$ cat src/rtl/vram_arb_pkg.sv
// Shared types and helpers for the VRAM write-port arbiter.
// Helpers operate on a MAX_REQ-wide vector; callers size-cast to their own requester count.
package vram_arb_pkg;

    typedef enum logic [1:0] {
        IDLE  = 2'd0,
        GRANT = 2'd1,
        BURST = 2'd2
    } arb_state_t;

    localparam int PIXELS  = 640 * 480;
    localparam int MAX_REQ = 32;

    function automatic logic [MAX_REQ-1:0] onehot(input int idx);
        return MAX_REQ'(1) << idx;
    endfunction

    function automatic int oh_index(input logic [MAX_REQ-1:0] v);
        int r;
        r = 0;
        for (int i = 0; i < MAX_REQ; i++) begin
            if (v[i]) r = i;
        end
        return r;
    endfunction

endpackage

$ cat src/rtl/arb_priority_pick.sv
// Combinational rotating one-hot picker: the first set request at or after i_start wins.
// Rotate down, isolate the lowest set bit, rotate back up.
module arb_priority_pick #(
    parameter int N  = 3,
    parameter int IW = (N > 1) ? $clog2(N) : 1
) (
    input  logic [N-1:0]  i_req,
    input  logic [IW-1:0] i_start,
    output logic [N-1:0]  o_grant
);

    logic [2*N-1:0] w_dbl_req;
    logic [N-1:0]   w_rot_req;
    logic [N-1:0]   w_rot_gnt;
    logic [2*N-1:0] w_dbl_gnt;

    assign w_dbl_req = {i_req, i_req} >> i_start;
    assign w_rot_req = w_dbl_req[N-1:0];
    assign w_rot_gnt = w_rot_req & ~(w_rot_req - N'(1));
    assign w_dbl_gnt = {w_rot_gnt, w_rot_gnt} << i_start;
    assign o_grant   = w_dbl_gnt[2*N-1:N];

endmodule

$ cat src/rtl/vram_write_arbiter.sv
// Shares the single VRAM write port among NUM_REQ requesters with optional locked bursts.
// Define VRAM_ARB_RR_EN for round-robin arbitration; otherwise fixed priority (index 0 highest).
module vram_write_arbiter
    import vram_arb_pkg::*;
#(
    parameter int ACTIVE_COLUMNS = 640,
    parameter int ACTIVE_ROWS    = 480,
    parameter int ADDR_WIDTH     = $clog2(ACTIVE_COLUMNS * ACTIVE_ROWS),
    parameter int DATA_WIDTH     = 1,
    parameter int NUM_REQ        = 3,
    parameter int MAX_BURST      = 1024
) (
    input  logic                          clk_i,
    input  logic                          reset_i,
    input  logic [NUM_REQ-1:0]            req_valid_i,
    input  logic [NUM_REQ-1:0]            req_lock_i,
    input  logic [NUM_REQ*ADDR_WIDTH-1:0] req_addr_i,
    input  logic [NUM_REQ*DATA_WIDTH-1:0] req_data_i,
    output logic [NUM_REQ-1:0]            req_ready_o,
    output logic [NUM_REQ-1:0]            grant_o,
    output logic [ADDR_WIDTH-1:0]         vram_write_address_o,
    output logic [DATA_WIDTH-1:0]         vram_write_data_o,
    output logic                          wr_vram_ena_o,
    output logic                          drop_o,
    output logic                          busy_o
);

    localparam int IW    = (NUM_REQ > 1) ? $clog2(NUM_REQ) : 1;
    localparam int CW    = $clog2(MAX_BURST + 1);
    localparam int CELLS = ACTIVE_COLUMNS * ACTIVE_ROWS;
    localparam logic [ADDR_WIDTH:0] CELLS_W = (ADDR_WIDTH + 1)'(CELLS);

    arb_state_t              r_state;
    logic [NUM_REQ-1:0]      r_grant;
    logic [CW-1:0]           r_cnt;
    logic [ADDR_WIDTH-1:0]   r_wr_addr;
    logic [DATA_WIDTH-1:0]   r_wr_data;
    logic                    r_wr_ena;
    logic                    r_drop;

    logic [ADDR_WIDTH-1:0]   w_addr [NUM_REQ];
    logic [DATA_WIDTH-1:0]   w_data [NUM_REQ];
    logic [IW-1:0]           w_gidx;
    logic [IW-1:0]           w_start;
    logic                    w_beat;
    logic                    w_g_valid;
    logic                    w_g_lock;
    logic [NUM_REQ-1:0]      w_others;
    logic [NUM_REQ-1:0]      w_pick_all;
    logic [NUM_REQ-1:0]      w_pick_ex;
    logic [NUM_REQ-1:0]      w_pick;
    logic                    w_arb;
    logic                    w_win_lock;
    logic                    w_in_range;

    genvar gi;
    generate
        for (gi = 0; gi < NUM_REQ; gi++) begin : g_unpack
            assign w_addr[gi] = req_addr_i[gi*ADDR_WIDTH +: ADDR_WIDTH];
            assign w_data[gi] = req_data_i[gi*DATA_WIDTH +: DATA_WIDTH];
        end
    endgenerate

    assign w_gidx     = IW'(oh_index(MAX_REQ'(r_grant)));
    assign w_g_valid  = |(req_valid_i & r_grant);
    assign w_g_lock   = |(req_lock_i & r_grant);
    assign w_beat     = w_g_valid;
    assign w_others   = req_valid_i & ~NUM_REQ'(onehot(int'(w_gidx)));
    assign w_in_range = {1'b0, w_addr[w_gidx]} < CELLS_W;

`ifdef VRAM_ARB_RR_EN
    logic [IW-1:0] r_rr_ptr;
    assign w_start = r_rr_ptr;

    always_ff @(posedge clk_i) begin
        if (reset_i) begin
            r_rr_ptr <= '0;
        end else if (w_arb && |w_pick) begin
            r_rr_ptr <= IW'((oh_index(MAX_REQ'(w_pick)) + 1) % NUM_REQ);
        end
    end
`else
    assign w_start = '0;
`endif

    arb_priority_pick #(.N(NUM_REQ), .IW(IW)) u_pick_all (
        .i_req   (req_valid_i),
        .i_start (w_start),
        .o_grant (w_pick_all)
    );

    arb_priority_pick #(.N(NUM_REQ), .IW(IW)) u_pick_ex (
        .i_req   (w_others),
        .i_start (w_start),
        .o_grant (w_pick_ex)
    );

    // Forced release prefers anyone but the current owner; the owner only keeps the port when alone.
    always_comb begin
        w_arb  = 1'b0;
        w_pick = w_pick_all;
        case (r_state)
            IDLE:  w_arb = 1'b1;
            GRANT: w_arb = w_beat || !w_g_valid;
            BURST: begin
                if (w_beat && r_cnt == CW'(MAX_BURST - 1)) begin
                    w_arb  = 1'b1;
                    w_pick = (|w_pick_ex) ? w_pick_ex : w_pick_all;
                end else if (!w_g_lock) begin
                    w_arb = w_beat || !w_g_valid;
                end
            end
            default: w_arb = 1'b1;
        endcase
    end

    assign w_win_lock = |(req_lock_i & w_pick);

    always_ff @(posedge clk_i) begin
        if (reset_i) begin
            r_state   <= IDLE;
            r_grant   <= '0;
            r_cnt     <= '0;
            r_wr_addr <= '0;
            r_wr_data <= '0;
            r_wr_ena  <= 1'b0;
            r_drop    <= 1'b0;
        end else begin
            r_wr_ena <= w_beat && w_in_range;
            r_drop   <= w_beat && !w_in_range;
            if (w_beat && w_in_range) begin
                r_wr_addr <= w_addr[w_gidx];
                r_wr_data <= w_data[w_gidx];
            end

            if (w_arb) begin
                r_grant <= w_pick;
                r_cnt   <= '0;
                if (|w_pick) r_state <= w_win_lock ? BURST : GRANT;
                else         r_state <= IDLE;
            end else if (r_state == BURST) begin
                if (w_beat)    r_cnt   <= r_cnt + CW'(1);
                if (!w_g_lock) r_state <= GRANT;
            end
        end
    end

    assign req_ready_o          = r_grant;
    assign grant_o              = r_grant;
    assign vram_write_address_o = r_wr_addr;
    assign vram_write_data_o    = r_wr_data;
    assign wr_vram_ena_o        = r_wr_ena;
    assign drop_o               = r_drop;
    assign busy_o               = (r_state != IDLE);

endmodule

$ cat config.mk
export PLATFORM = ihp-sg13g2
export DESIGN_NAME = vram_write_arbiter
export DESIGN_NICKNAME = d
export VERILOG_FILES = /design/src/rtl/vram_arb_pkg.sv /design/src/rtl/arb_priority_pick.sv /design/src/rtl/vram_write_arbiter.sv
export SDC_FILE = /design/constraint.sdc
export NUM_CORES = 1
export LEC_CHECK = 0
export ABC_AREA = 0
export ABC_CLOCK_PERIOD_IN_PS = 2250
export BUFFER_PORTS_ARGS = -buffer_cell sg13g2_buf_1
export CAP_MARGIN = 20
export CORE_MARGIN = 25
export CORE_UTILIZATION = 45
export CTS_CLUSTER_SIZE = 4
export DETAILED_ROUTE_END_ITERATION = 6
export PLACE_DENSITY = 0.83
export REMOVE_ABC_BUFFERS = 1
export SLEW_MARGIN = 10
export SYNTH_ARGS = -nofsm -noshare
export SYNTH_HDL_FRONTEND = slang
export SYNTH_SLANG_ARGS = --single-unit
$ cat constraint.sdc
create_clock -name clk_i -period 2.25 [get_ports clk_i]
set_input_delay 0.225 -clock clk_i [delete_from_list [all_inputs] [get_ports clk_i]]
set_output_delay 0.225 -clock clk_i [all_outputs]
set_load 0.005 [all_outputs]
Word-level counts from Yosys, hierarchy flattened
Index checks and enable logic that the tools add are counted.
Word-level totals
  flip-flop bits (word level): 38
  input port bits: 68
  output and inout bits: 29
  logic and storage cells: 59
Operators by class
  add/sub/neg operators: 3
  magnitude comparators: 2
  equality and inequality tests: 3
  shift operators: 1
  multiplexer cells: 19
  bitwise gates (word level): 10
  reduce and logical (&&, ||, !) cells: 14
Operators by type and width (count)
  $bmux 19 s2: 1
  $mux 19: 2
  $lt 19x19->1 const B: 1
  $and 3x3->3: 6
  $reduce_or 3->1: 5
  $mux 2: 6
  $add 11x1->11 const B: 1
  $eq 11x10->1 const B: 1
  $mux 3: 3
  $not 3->3: 3
  $mux 1: 6
  $sub 3x1->3 const B: 2
  $reduce_and 2->1: 2
  $reduce_bool 2->1: 2
  $ge 3x3->1 const B: 1
  $logic_and 1x1->1: 3
  $not 2->3: 1
  $shl 1x2->3 const A: 1
  $bmux 1 s2: 1
  $eq 2x2->1 const B: 1
  $ne 2x1->1 const B: 1
  $reduce_or 2->1: 1
  $logic_not 1->1: 1

Logic depth before layout (Yosys ltp)
Gate-level depths: netlist of the first run.
  depth after elaboration: 17
  depth in mapped cells: 9
  gate-level depth less buffers: 6

Modules after synthesis
From an unflattened synthesis of the first run, not the netlist that was laid out.
Unflattened totals
  cell total of the unflattened synthesis: 305
  area total of the unflattened synthesis: 4795.2 um^2
By module, submodules not included
  vram_write_arbiter: instances 1, cells an instance 283, area an instance 4595.6 um^2, sequential area each 1861.6 um^2
  arb_priority_pick: instances 2, cells an instance 11, area an instance 99.8 um^2, sequential area each 0.0 um^2

Worst setup path before layout of the first run
Ideal clock, no wire load.
  kind: register to register
  start: reg r_grant[1], in the netlist grant_o[1]
  end: reg r_wr_addr[17], in the netlist vram_write_address_o[17]
  library setup time: 122 ps
  data arrival time: 1265 ps
  required time: 2128 ps
  setup slack: 863 ps
  stages on the path, launching flop included: 10
  path buffers: 3
  clock period less this slack: 1387 ps
  cells stage by stage: dfrbpq_1 -> buf_16 -> mux2_1 -> o21ai_1 -> nor2b_1 -> a221oi_1 -> buf_4 -> buf_8 -> mux2_1 -> nor2_1
Between the ends
  word-level cells in the longest chain between the ends: 8
  elaborated cells on any way between the ends: 10
  those cells by class: order compare: 1; mux: 5; bitwise: 2; reduce/logical: 2
RTL lines
  start, declared: line vram_write_arbiter.sv:34  | logic [NUM_REQ-1:0] r_grant;
  start signal, assigned: line vram_write_arbiter.sv:137  | r_grant <= w_pick;
  $mux 1: line vram_arb_pkg.sv:22  | if (v[i]) r = i;
  $mux 2: line vram_arb_pkg.sv:22
  $not 2->3 (implied by the code): line vram_write_arbiter.sv:69, vram_write_arbiter.sv:132
  $bmux 19 s2: line vram_write_arbiter.sv:69, vram_write_arbiter.sv:132
  $mux 19 (implied by the code) (2 in a row): line vram_write_arbiter.sv:69, vram_write_arbiter.sv:132
  $lt 19x19->1: line vram_write_arbiter.sv:69  | assign w_in_range = {1'b0, w_addr[w_gidx]} < CELLS_W;
  $logic_and 1x1->1: line vram_write_arbiter.sv:131  | if (w_beat && w_in_range) begin
  end signal, assigned: line vram_write_arbiter.sv:132  | r_wr_addr <= w_addr[w_gidx];
  end, declared: line vram_write_arbiter.sv:36  | logic [ADDR_WIDTH-1:0] r_wr_addr;
Parallel ways exist; a longest one is shown, timed or not. The select of a mux whose other input is x is not followed.
A chain may end at the register's enable or synchronous reset.

Worst setup path in the final report of the first run
  start: reg r_grant[1], in the netlist grant_o[1]
  end: reg r_wr_addr[4], in the netlist vram_write_address_o[4]
Same word-level chain as after synthesis.

==> results of run 1 <==
cell usage after synthesis (2+ instances only):
cell type	number	area share (%)
buf_8	3	1.6
a22oi_1	3	0.76
nand3_1	5	1.1
a221oi_1	2	0.67
nor4_1	3	0.76
or2_1	3	0.63
nand4_1	4	1.0
and3_1	2	0.59
and2_1	17	3.6
buf_1	13	2.2
xor2_1	7	2.4
o21ai_1	23	4.8
nand2_1	43	7.2
nor2_1	25	4.2
inv_1	9	1.1
nor3_1	4	0.84
mux2_1	13	5.5
dfrbpq_1	38	43
nor2b_1	6	1.3
xnor2_1	4	1.3
a21oi_1	35	7.4
buf_2	2	0.42
nand2b_1	23	4.8
registers in the layout (all words and copies together), names as in the netlist:
name and flops:
vram_write_data_o 1, grant_o 3, wr_vram_ena_o 1, drop_o 1
vram_write_address_o 19, r_cnt 11, r_state 2
per-stage QoR:
step                setup TNS [ns]  std cells  area, um2
detailed placement               0        428       5190
floorplan                    -3.41        310       4330
CTS                              0        439       5340
global route                     0        439       5340
finish                           0        439       5340
global placement                 0        428       5190
power breakdown:
| part | switching [uW] | total, uW | internal (uW) |
|---|---|---|---|
| clock | 151 | 300 | 149 |
| sequential | 7.50 | 949 | 942 |
| combinational | 87.7 | 168 | 80.5 |
| total | 246 | 1420 | 1170 |
critical path: stages (launching register included):
cell and delay (ns):
dfrbpq_1 0.19, buf_1 0.21, mux2_1 0.21, o21ai_1 0.14
o21ai_1 0.12, a221oi_1 0.38, buf_2 0.22, buf_1 0.13
nand2_1 0.06, a21oi_1 0.08
worst paths after layout:
path / start / endpoint / slack (ns) / depth (start not counted)
max: grant_o[1] / vram_write_address_o[4] / 0.39 / 9
min: req_addr_i[47] / vram_write_address_o[9] / 0.25 / 5
min reg2reg: vram_write_address_o[18] / vram_write_address_o[18] / 0.28 / 2
max reg2reg: grant_o[1] / vram_write_address_o[4] / 0.39 / 9
final cells by class:
type / count / area share, %
Multi-Input combinational cell: 225 / 40.2
Timing Repair Buffer: 118 / 16.2
Sequential cell: 38 / 34.9
Tie cell: 38 / 5.17
Clock buffer: 9 / 2.45
Inverter: 9 / 0.918
Clock inverter: 2 / 0.204
logic make-up after synthesis:
kind of cell           Yosys count  synth area share (%)
AO/OA/AOI/OAI                   64                  13.9
AND/OR/NAND/NOR                137                  26.7
XOR/XNOR                        11                  3.71
multiplexers                    13                  5.48
other                            1                 0.168
flip-flops                      38                  43.2
buffers and inverters           29                  6.78
layer usage:
| layer | vias up | global-route usage (%) |
|---|---|---|
| Metal5 | - | 0 |
| Metal4 | 0 | 0.634 |
| Metal3 | 66 | 9.05 |
| Metal2 | 1033 | 16.5 |
| Metal1 | 1259 | - |
==> flow_metrics.tcl, run 1 <==
set metrics [dict create \
    tightestPinTransition_ns 0.413 \
    first_iter_violations 100 \
    synthesis.yosys.warnings 1 \
    clock_latency_on_the_worst_skew_pair_ns 0.22 \
    place_hpwl_um 8530 \
    tapCellCount 0 \
    setup_violations 0 \
    finalWorstSetupSlack_ns 0.392 \
    number_of_hold_violations_in_the_final_report 0 \
    postRouteWirelength_um 10100 \
    clock_tree.htree_level_count 3 \
    final_nets 507 \
    design_power_total_uw 1420 \
    io_buffer_count 96 \
    pins_over_their_fanout_limit 0 \
    dieHeight_um 148 \
    period_minus_slack_ns 1.86 \
    route.detailed.drc 0 \
    metal4_length_um 572 \
    core.rowCount 25 \
    dieWidth_um 148 \
    clock_sink_count 38 \
    crit_path_start_kind "flop" \
    clk_root_buffer_cell "buf_4" \
    fin_crit_sh_pct 82.6 \
    post_synthesis_cells 293 \
    diodes 0 \
    finish.utilization_pct 58.2 \
    post_synth.cell_area_avg_um2 14.7 \
    hp-class "in -> reg" \
    setup.worst_path.end_class "flop" \
    final_cell_mix "buf_1, nand2_1, dfrbpq_1, tiehi, a21oi_1" \
    metal3RoutedLength_um 4000 \
    synth.ff_latch_count 38 \
    outcome "finished, final reports clean" \
    die_area_mm2 0.0219 \
    cts_resized 0 \
    synth-seq-area-share_pct 43.2 \
    critPathKind "reg -> reg" \
    area_growth_pct 23.9 \
    place_congestion 0.553 \
    hold_slack_ns 0.254 \
    grt_setup_unrepaired "no" \
    crit_required_ns 2.34 \
    timing_max_transition_violations_final 0 \
    cts-buffers-inserted 9 \
    power.ir.vdd_worst_mv 2.42 \
    ctsHoldBuffers 0 \
    cap_violations 0 \
    overall_overflow_remaining_after_global_route 0 \
    fin_skew_ns 0.00246 \
    grt_pass1_wl_um 15000 \
    cts.reportedPaths.clkPinSlew_ns 0.04 \
    first_global_vias 2344 \
    pin_count_of_the_biggest_net_entering_global_routing 9 \
    multiInputGateArea_mm2 0.00215 \
    maxUsedRoutingLayer "Metal4" \
    route.vias.total 2358 \
    core_area_mm2 0.00916 \
    fillerInstances 537 \
    synth_top_flop_cell "dfrbpq_1" \
    data_arrival_time_at_the_worst_slack_endpoint_ns 1.95 \
    groute.usage.overall_pct 6.30 \
    regArea_mm2 0.00186 \
    clk_path_buf_depth 2 \
    timing.max_slew.rel_slack_pct 83.5 \
    powerDensity_mw_per_mm2 266 \
    avgRoutedWirePerCell_um 23.0 \
    clock_tree_from_tritoncts "built" \
    worst-path-max-fanout 8 \
    grt_antenna_before_repair 0 \
    leakage_uw 0.255 \
    floorplan.initialDensity_pct 47.0 \
    mostFrequentLayoutCell "buf_1" \
    io-pin-count 97 \
    fmaxAchievable_ghz 0.538 \
    detailedRoute.firstPassIterationCount 4 \
    ratio_of_routed_vias_to_standard_cells 5.37 \
    post_cts.repair.setup_buffers 0 \
    fraction_of_layout_cells_with_a_size_suffix_above_1_pct 2.73 \
    route.antenna.remaining_nets 0 \
    wl_metal2_um 5540 \
    yosys.cell_types.count 29 \
    preCtsSetupSlack_ns 0.388 \
    synthesized_cell_area_mm2 0.00431 \
]
No activity file was read; power rests on OpenSTA's default activity.
==> run 2, diff against run 1 <==
--- a/config.mk
+++ b/config.mk
@@ -6,14 +6,14 @@
 export NUM_CORES = 1
 export LEC_CHECK = 0
 export ABC_AREA = 0
-export ABC_CLOCK_PERIOD_IN_PS = 2250
+export ABC_CLOCK_PERIOD_IN_PS = 1680
 export BUFFER_PORTS_ARGS = -buffer_cell sg13g2_buf_1
 export CAP_MARGIN = 20
 export CORE_MARGIN = 25
 export CORE_UTILIZATION = 45
 export CTS_CLUSTER_SIZE = 4
 export DETAILED_ROUTE_END_ITERATION = 6
-export PLACE_DENSITY = 0.83
+export PLACE_DENSITY = 0.86
 export REMOVE_ABC_BUFFERS = 1
 export SLEW_MARGIN = 10
 export SYNTH_ARGS = -nofsm -noshare
==> constraint.sdc (replaced) <==
create_clock -name clk_i -period 1.68 [get_ports clk_i]
set_input_delay 0.168 -clock clk_i [delete_from_list [all_inputs] [get_ports clk_i]]
set_output_delay 0.168 -clock clk_i [all_outputs]
set_load 0.005 [all_outputs]
==> flow_metrics.tcl, run 2 (synthesized netlist as in run 1, its figures left out) <==
set metrics [dict create \
    setup.worst_path.end_class "flop" \
    final_cell_mix "buf_1, nand2_1, tiehi" \
    tapCellCount 0 \
    ratio_of_routed_vias_to_standard_cells 5.43 \
    number_of_flip_flops_under_the_largest_register_name 19 \
    power.ir.vdd_worst_mv 2.67 \
    core_area_mm2 0.00916 \
    cts-buffers-inserted 9 \
    worst-path-max-fanout 7 \
    die_area_mm2 0.0219 \
    detailedRoute.firstPassIterationCount 4 \
    crit_required_ns 1.78 \
    fmaxAchievable_ghz 0.646 \
    fin_crit_sh_pct 92.1 \
    core.rowCount 25 \
    grt_setup_unrepaired "no" \
    route.detailed.drc 0 \
    tns_ns 0 \
    data_arrival_time_at_the_worst_slack_endpoint_ns 1.65 \
    diodes 0 \
    whs_path_depth 2 \
    critical-path-max-stage-delay_ns 0.23 \
    place_congestion 0.538 \
    design_power_total_uw 1910 \
    timing.max_slew.rel_slack_pct 90.9 \
    grt_pass1_wl_um 15600 \
    io-pin-count 97 \
    fraction_of_layout_cells_with_a_size_suffix_above_1_pct 4.04 \
    dieWidth_um 148 \
    cts.reportedPaths.clkPinSlew_ns 0.04 \
    floorplan.initialDensity_pct 47.0 \
    number_of_hold_violations_in_the_final_report 0 \
    r2r_start "grant_o[1]" \
    crit_path_start_kind "flop" \
    first_global_vias 2405 \
    overall_overflow_remaining_after_global_route 0 \
    post-route-cell-area_mm2 0.00541 \
    route.vias.total 2420 \
    dieHeight_um 148 \
    tightestPinTransition_ns 0.227 \
    final_nets 514 \
    critical_path_top_delay_cell "dfrbpq_2" \
    critPathKind "reg -> reg" \
    critPathBufInv 3 \
    mostFrequentLayoutCell "buf_1" \
    timing.reg2reg.setup_slack_ns 0.13 \
    timing.hold.worst.start "reset_i" \
    clk_root_buffer_cell "buf_4" \
    fin_skew_ns 0.00296 \
    timing.rr.end "vram_write_address_o[12]" \
    clock_tree_from_tritoncts "built" \
    worst_hold_path.endpoint "grant_o[0]" \
    timing_max_transition_violations_final 0 \
    period_minus_slack_ns 1.55 \
    outcome "finished, final reports clean" \
    cap_violations 0 \
    pins_over_their_fanout_limit 0 \
    ctsHoldBuffers 0 \
    clk_path_buf_depth 2 \
    area_growth_pct 25.5 \
    placed_area_mm2 0.00523 \
    groute.usage.overall_pct 6.46 \
    postRouteWirelength_um 10300 \
    grt_antenna_before_repair 0 \
    clock_sink_count 38 \
    timing.critical_path.max_delay_family "compound AO/OA/AOI/OAI gates" \
    route.antenna.remaining_nets 0 \
    depth_of_the_worst_register_to_register_path 9 \
    clock_latency_on_the_worst_skew_pair_ns 0.23 \
    avgRoutedWirePerCell_um 23.1 \
    leakage_uw 0.252 \
    clock_tree.htree_level_count 3 \
    hp-class "in -> reg" \
    io_buffer_count 96 \
    place_hpwl_um 8680 \
    first_iter_violations 203 \
    pin_count_of_the_biggest_net_entering_global_routing 9 \
    crit_chain "buf_2, mux2_1, o21ai_1, o21ai_1, a221oi_1, buf_2, buf_1, mux2_1, nor2_1" \
    setup_violations 0 \
    powerDensity_mw_per_mm2 354 \
]
## run 2: cell count changes in the layout (fill, tap and decap cells not counted), sizes merged
cell,previous run,this run
buf,127,134
## run 2: worst max-delay path by stage
stage	start	endpoint	cells after the start
6_report	grant_o[1]	vram_write_address_o[12]	9
5_1_grt	grant_o[1]	vram_write_address_o[4]	9
4_1_cts	grant_o[1]	vram_write_address_o[5]	9
3_5_place_dp	grant_o[1]	vram_write_address_o[5]	9
3_3_place_gp	grant_o[1]	vram_write_address_o[9]	9
2_1_floorplan	grant_o[2]	vram_write_address_o[12]	5
## run 2: metal layers
metal,wire (um),track usage (%),vias up
Metal1,-,-,1273
Metal2,5850,17.8,1071
Metal3,4100,9.00,76
Metal4,375,0.148,0
Metal5,0,0,-
## run 2: per-stage QoR
| stage | hold WS [ns] | utilization [%] | std cells | setup slack, ns |
|---|---|---|---|---|
| 5_1_grt | 0.165 | 59.0 | 446 | 0.00201 |
| 4_1_cts | 0.173 | 58.7 | 443 | 0.0604 |
| 2_1_floorplan | 0.221 | - | 310 | -0.801 |
| 3_5_place_dp | 0.282 | 57.1 | 432 | 0.0849 |
| 3_3_place_gp | 0.272 | 57.1 | 432 | 0.154 |
| 6_report | 0.179 | 59.0 | 446 | 0.132 |
## run 2: what timing repair did
item	4_1_cts	5_1_grt
setup endpoints to repair	0	24
gates resized for setup	0	3
setup buffers	0	3
## run 2: power by group
group / internal (uW) / switching [uW] / total, uW
clock: 200 / 210 / 410
sequential: 1260 / 10.9 / 1270
combinational: 112 / 120 / 232
## run 2: layout make-up
type / count / area (um2)
repair buffers: 125 / 925
clock buffers: 9 / 131
tie cells: 38 / 276
inverters: 9 / 49.0
flip-flops and latches: 38 / 1860
fillers: 528 / 3760
clock inverters: 2 / 10.9
multi-input cells: 225 / 2150
==> run 3, diff against run 2 <==
--- a/config.mk
+++ b/config.mk
@@ -6,7 +6,7 @@
 export NUM_CORES = 1
 export LEC_CHECK = 0
 export ABC_AREA = 0
-export ABC_CLOCK_PERIOD_IN_PS = 1680
+export ABC_CLOCK_PERIOD_IN_PS = 1400
 export BUFFER_PORTS_ARGS = -buffer_cell sg13g2_buf_1
 export CAP_MARGIN = 20
 export CORE_MARGIN = 25
==> constraint.sdc (replaced) <==
create_clock -name clk_i -period 1.4 [get_ports clk_i]
set_input_delay 0.14 -clock clk_i [delete_from_list [all_inputs] [get_ports clk_i]]
set_output_delay 0.14 -clock clk_i [all_outputs]
set_load 0.005 [all_outputs]
==> flow_metrics.tcl, run 3 (synthesized netlist as in run 1, its figures left out) <==
set metrics [dict create \
    outcome "complete, but fails checks" \
    failed_checks "negative setup slack" \
    dieHeight_um 148 \
    grt_antenna_before_repair 0 \
    diodes 0 \
    grt_setup_unrepaired "yes" \
    finish.utilization_pct 62.8 \
    hold_slack_ns 0.148 \
    period_minus_slack_ns 1.46 \
    tightestPinTransition_ns 0.219 \
    groute.usage.overall_pct 6.98 \
    metal4_routing_resource_usage_after_global_routing_pct 0.402 \
    avgRoutedWirePerCell_um 24.2 \
    pins_over_their_fanout_limit 0 \
    grt_util_metal3_pct 9.73 \
    pin_count_of_the_biggest_net_entering_global_routing 9 \
    clock_tree.htree_level_count 3 \
    clock_network_fraction_of_design_power_pct 20.9 \
    design_power_total_uw 2360 \
    core.rowCount 25 \
    first_global_vias 2528 \
    cell_internal_pwr_uw 1920 \
    clock_sink_count 38 \
    io-pin-count 97 \
    route.antenna.remaining_nets 0 \
    place_hpwl_um 9140 \
    fraction_of_layout_cells_with_a_size_suffix_above_1_pct 10.2 \
    postRouteWirelength_um 11200 \
    io_buffer_count 96 \
    first_iter_violations 170 \
    share_comb_of_total_power_pct 14.2 \
    grt.metal2_usage_pct 18.9 \
    clock_tree_from_tritoncts "built" \
    clock_latency_on_the_worst_skew_pair_ns 0.23 \
    clk_path_buf_depth 2 \
    grt_pass1_wl_um 16800 \
    crit_path_start_kind "flop" \
    core_area_mm2 0.00916 \
    data_arrival_time_at_the_worst_slack_endpoint_ns 1.57 \
    place_congestion 0.543 \
    fin_skew_ns 0.00809 \
    overall_overflow_remaining_after_global_route 0 \
    fmaxAchievable_ghz 0.685 \
    worst-path-max-fanout 6 \
    critPathKind "reg -> reg" \
    floorplan.initialDensity_pct 47.0 \
    number_of_flip_flops_under_the_largest_register_name 19 \
    dieWidth_um 148 \
    timing_max_transition_violations_final 0 \
    tapCellCount 0 \
    share_seq_of_total_power_pct 64.8 \
    fillerInstances 487 \
    clk_root_buffer_cell "buf_4" \
    timing.max_slew.rel_slack_pct 91.3 \
    power.share.switching_pct 18.5 \
    number_of_hold_violations_in_the_final_report 0 \
    setup.worst_path.end_class "flop" \
    setup_violations 20 \
    final_cell_mix "buf_1, tiehi, dfrbpq_1" \
    ctsHoldBuffers 0 \
    ratio_of_routed_vias_to_standard_cells 5.40 \
    final_nets 531 \
    tns_ns -0.883 \
    die_area_mm2 0.0219 \
    cts.reportedPaths.clkPinSlew_ns 0.05 \
    power.ir.vdd_worst_mv 3.10 \
    fin_crit_sh_pct 104 \
    timing.reg2reg.setup_slack_ns -0.06 \
    mostFrequentLayoutCell "buf_1" \
    top_usage_layer "Metal2" \
    cts-buffers-inserted 9 \
    area_growth_pct 33.6 \
    route.vias.total 2498 \
    detailedRoute.firstPassIterationCount 4 \
    powerDensity_mw_per_mm2 409 \
    cap_violations 0 \
    p_sw_uw 435 \
    hp-class "in -> reg" \
    leakage_uw 0.240 \
    route.detailed.drc 0 \
    finalWorstSetupSlack_ns -0.0591 \
    crit_required_ns 1.51 \
]
[run 3: stage by stage]
stage / worst slack, ns / area, um2 / std cells
after floorplan: -1.08 / 4330 / 310
after global placement: 0.000529 / 5350 / 442
after detailed placement: -0.0809 / 5350 / 442
after CTS: -0.0371 / 5690 / 461
after global routing: -0.157 / 5750 / 463
final: -0.0591 / 5750 / 463
[run 3: per-layer routing]
layer	routed length, um	part of all wire [%]
Metal2	6320	56
Metal3	4240	38
Metal4	643	5.7
Metal5	0	0
[run 3: final timing paths]
kind	to	start	depth (start not counted)
hold / removal	vram_write_address_o[2]	reset_i	2
setup reg to reg	vram_write_address_o[4]	grant_o[1]	10
setup / recovery	vram_write_address_o[4]	grant_o[1]	10
hold reg to reg	vram_write_address_o[18]	vram_write_address_o[18]	2
[run 3: repair_timing]
item,in CTS,in global routing
setup buffers,8,6
endpoints found under the setup margin,21,38
gates resized for setup,26,11
pin swaps,17,8
[run 3: worst max-delay path, stage by stage, from the launching register on]
cell	delay (ns)
dfrbpq_2	0.21
buf_8	0.09
buf_8	0.07
mux2_1	0.15
o21ai_1	0.17
nor2b_1	0.07
a221oi_1	0.18
buf_4	0.18
buf_8	0.09
nand2b_1	0.08
a21oi_2	0.06
[run 3: power groups by stage]
stage	logic, uW	clock network, uW	registers [uW]
after detailed placement	288	0	1540
after floorplan	150	0	1550
final	335	493	1530
after CTS	324	507	1530
after global routing	371	541	1530
after global placement	276	0	1540
[run 3: final cells by class]
class                           instances  area, um2  share of cell area, %
Clock inverter                          2       10.9                  0.189
Clock buffer                            9        131                   2.27
Timing Repair Buffer                  142       1190                   20.7
Tie cell                               38        276                   4.79
Inverter                                9       49.0                  0.851
Sequential cell                        38       1870                   32.4
Multi-Input combinational cell        225       2230                   38.8
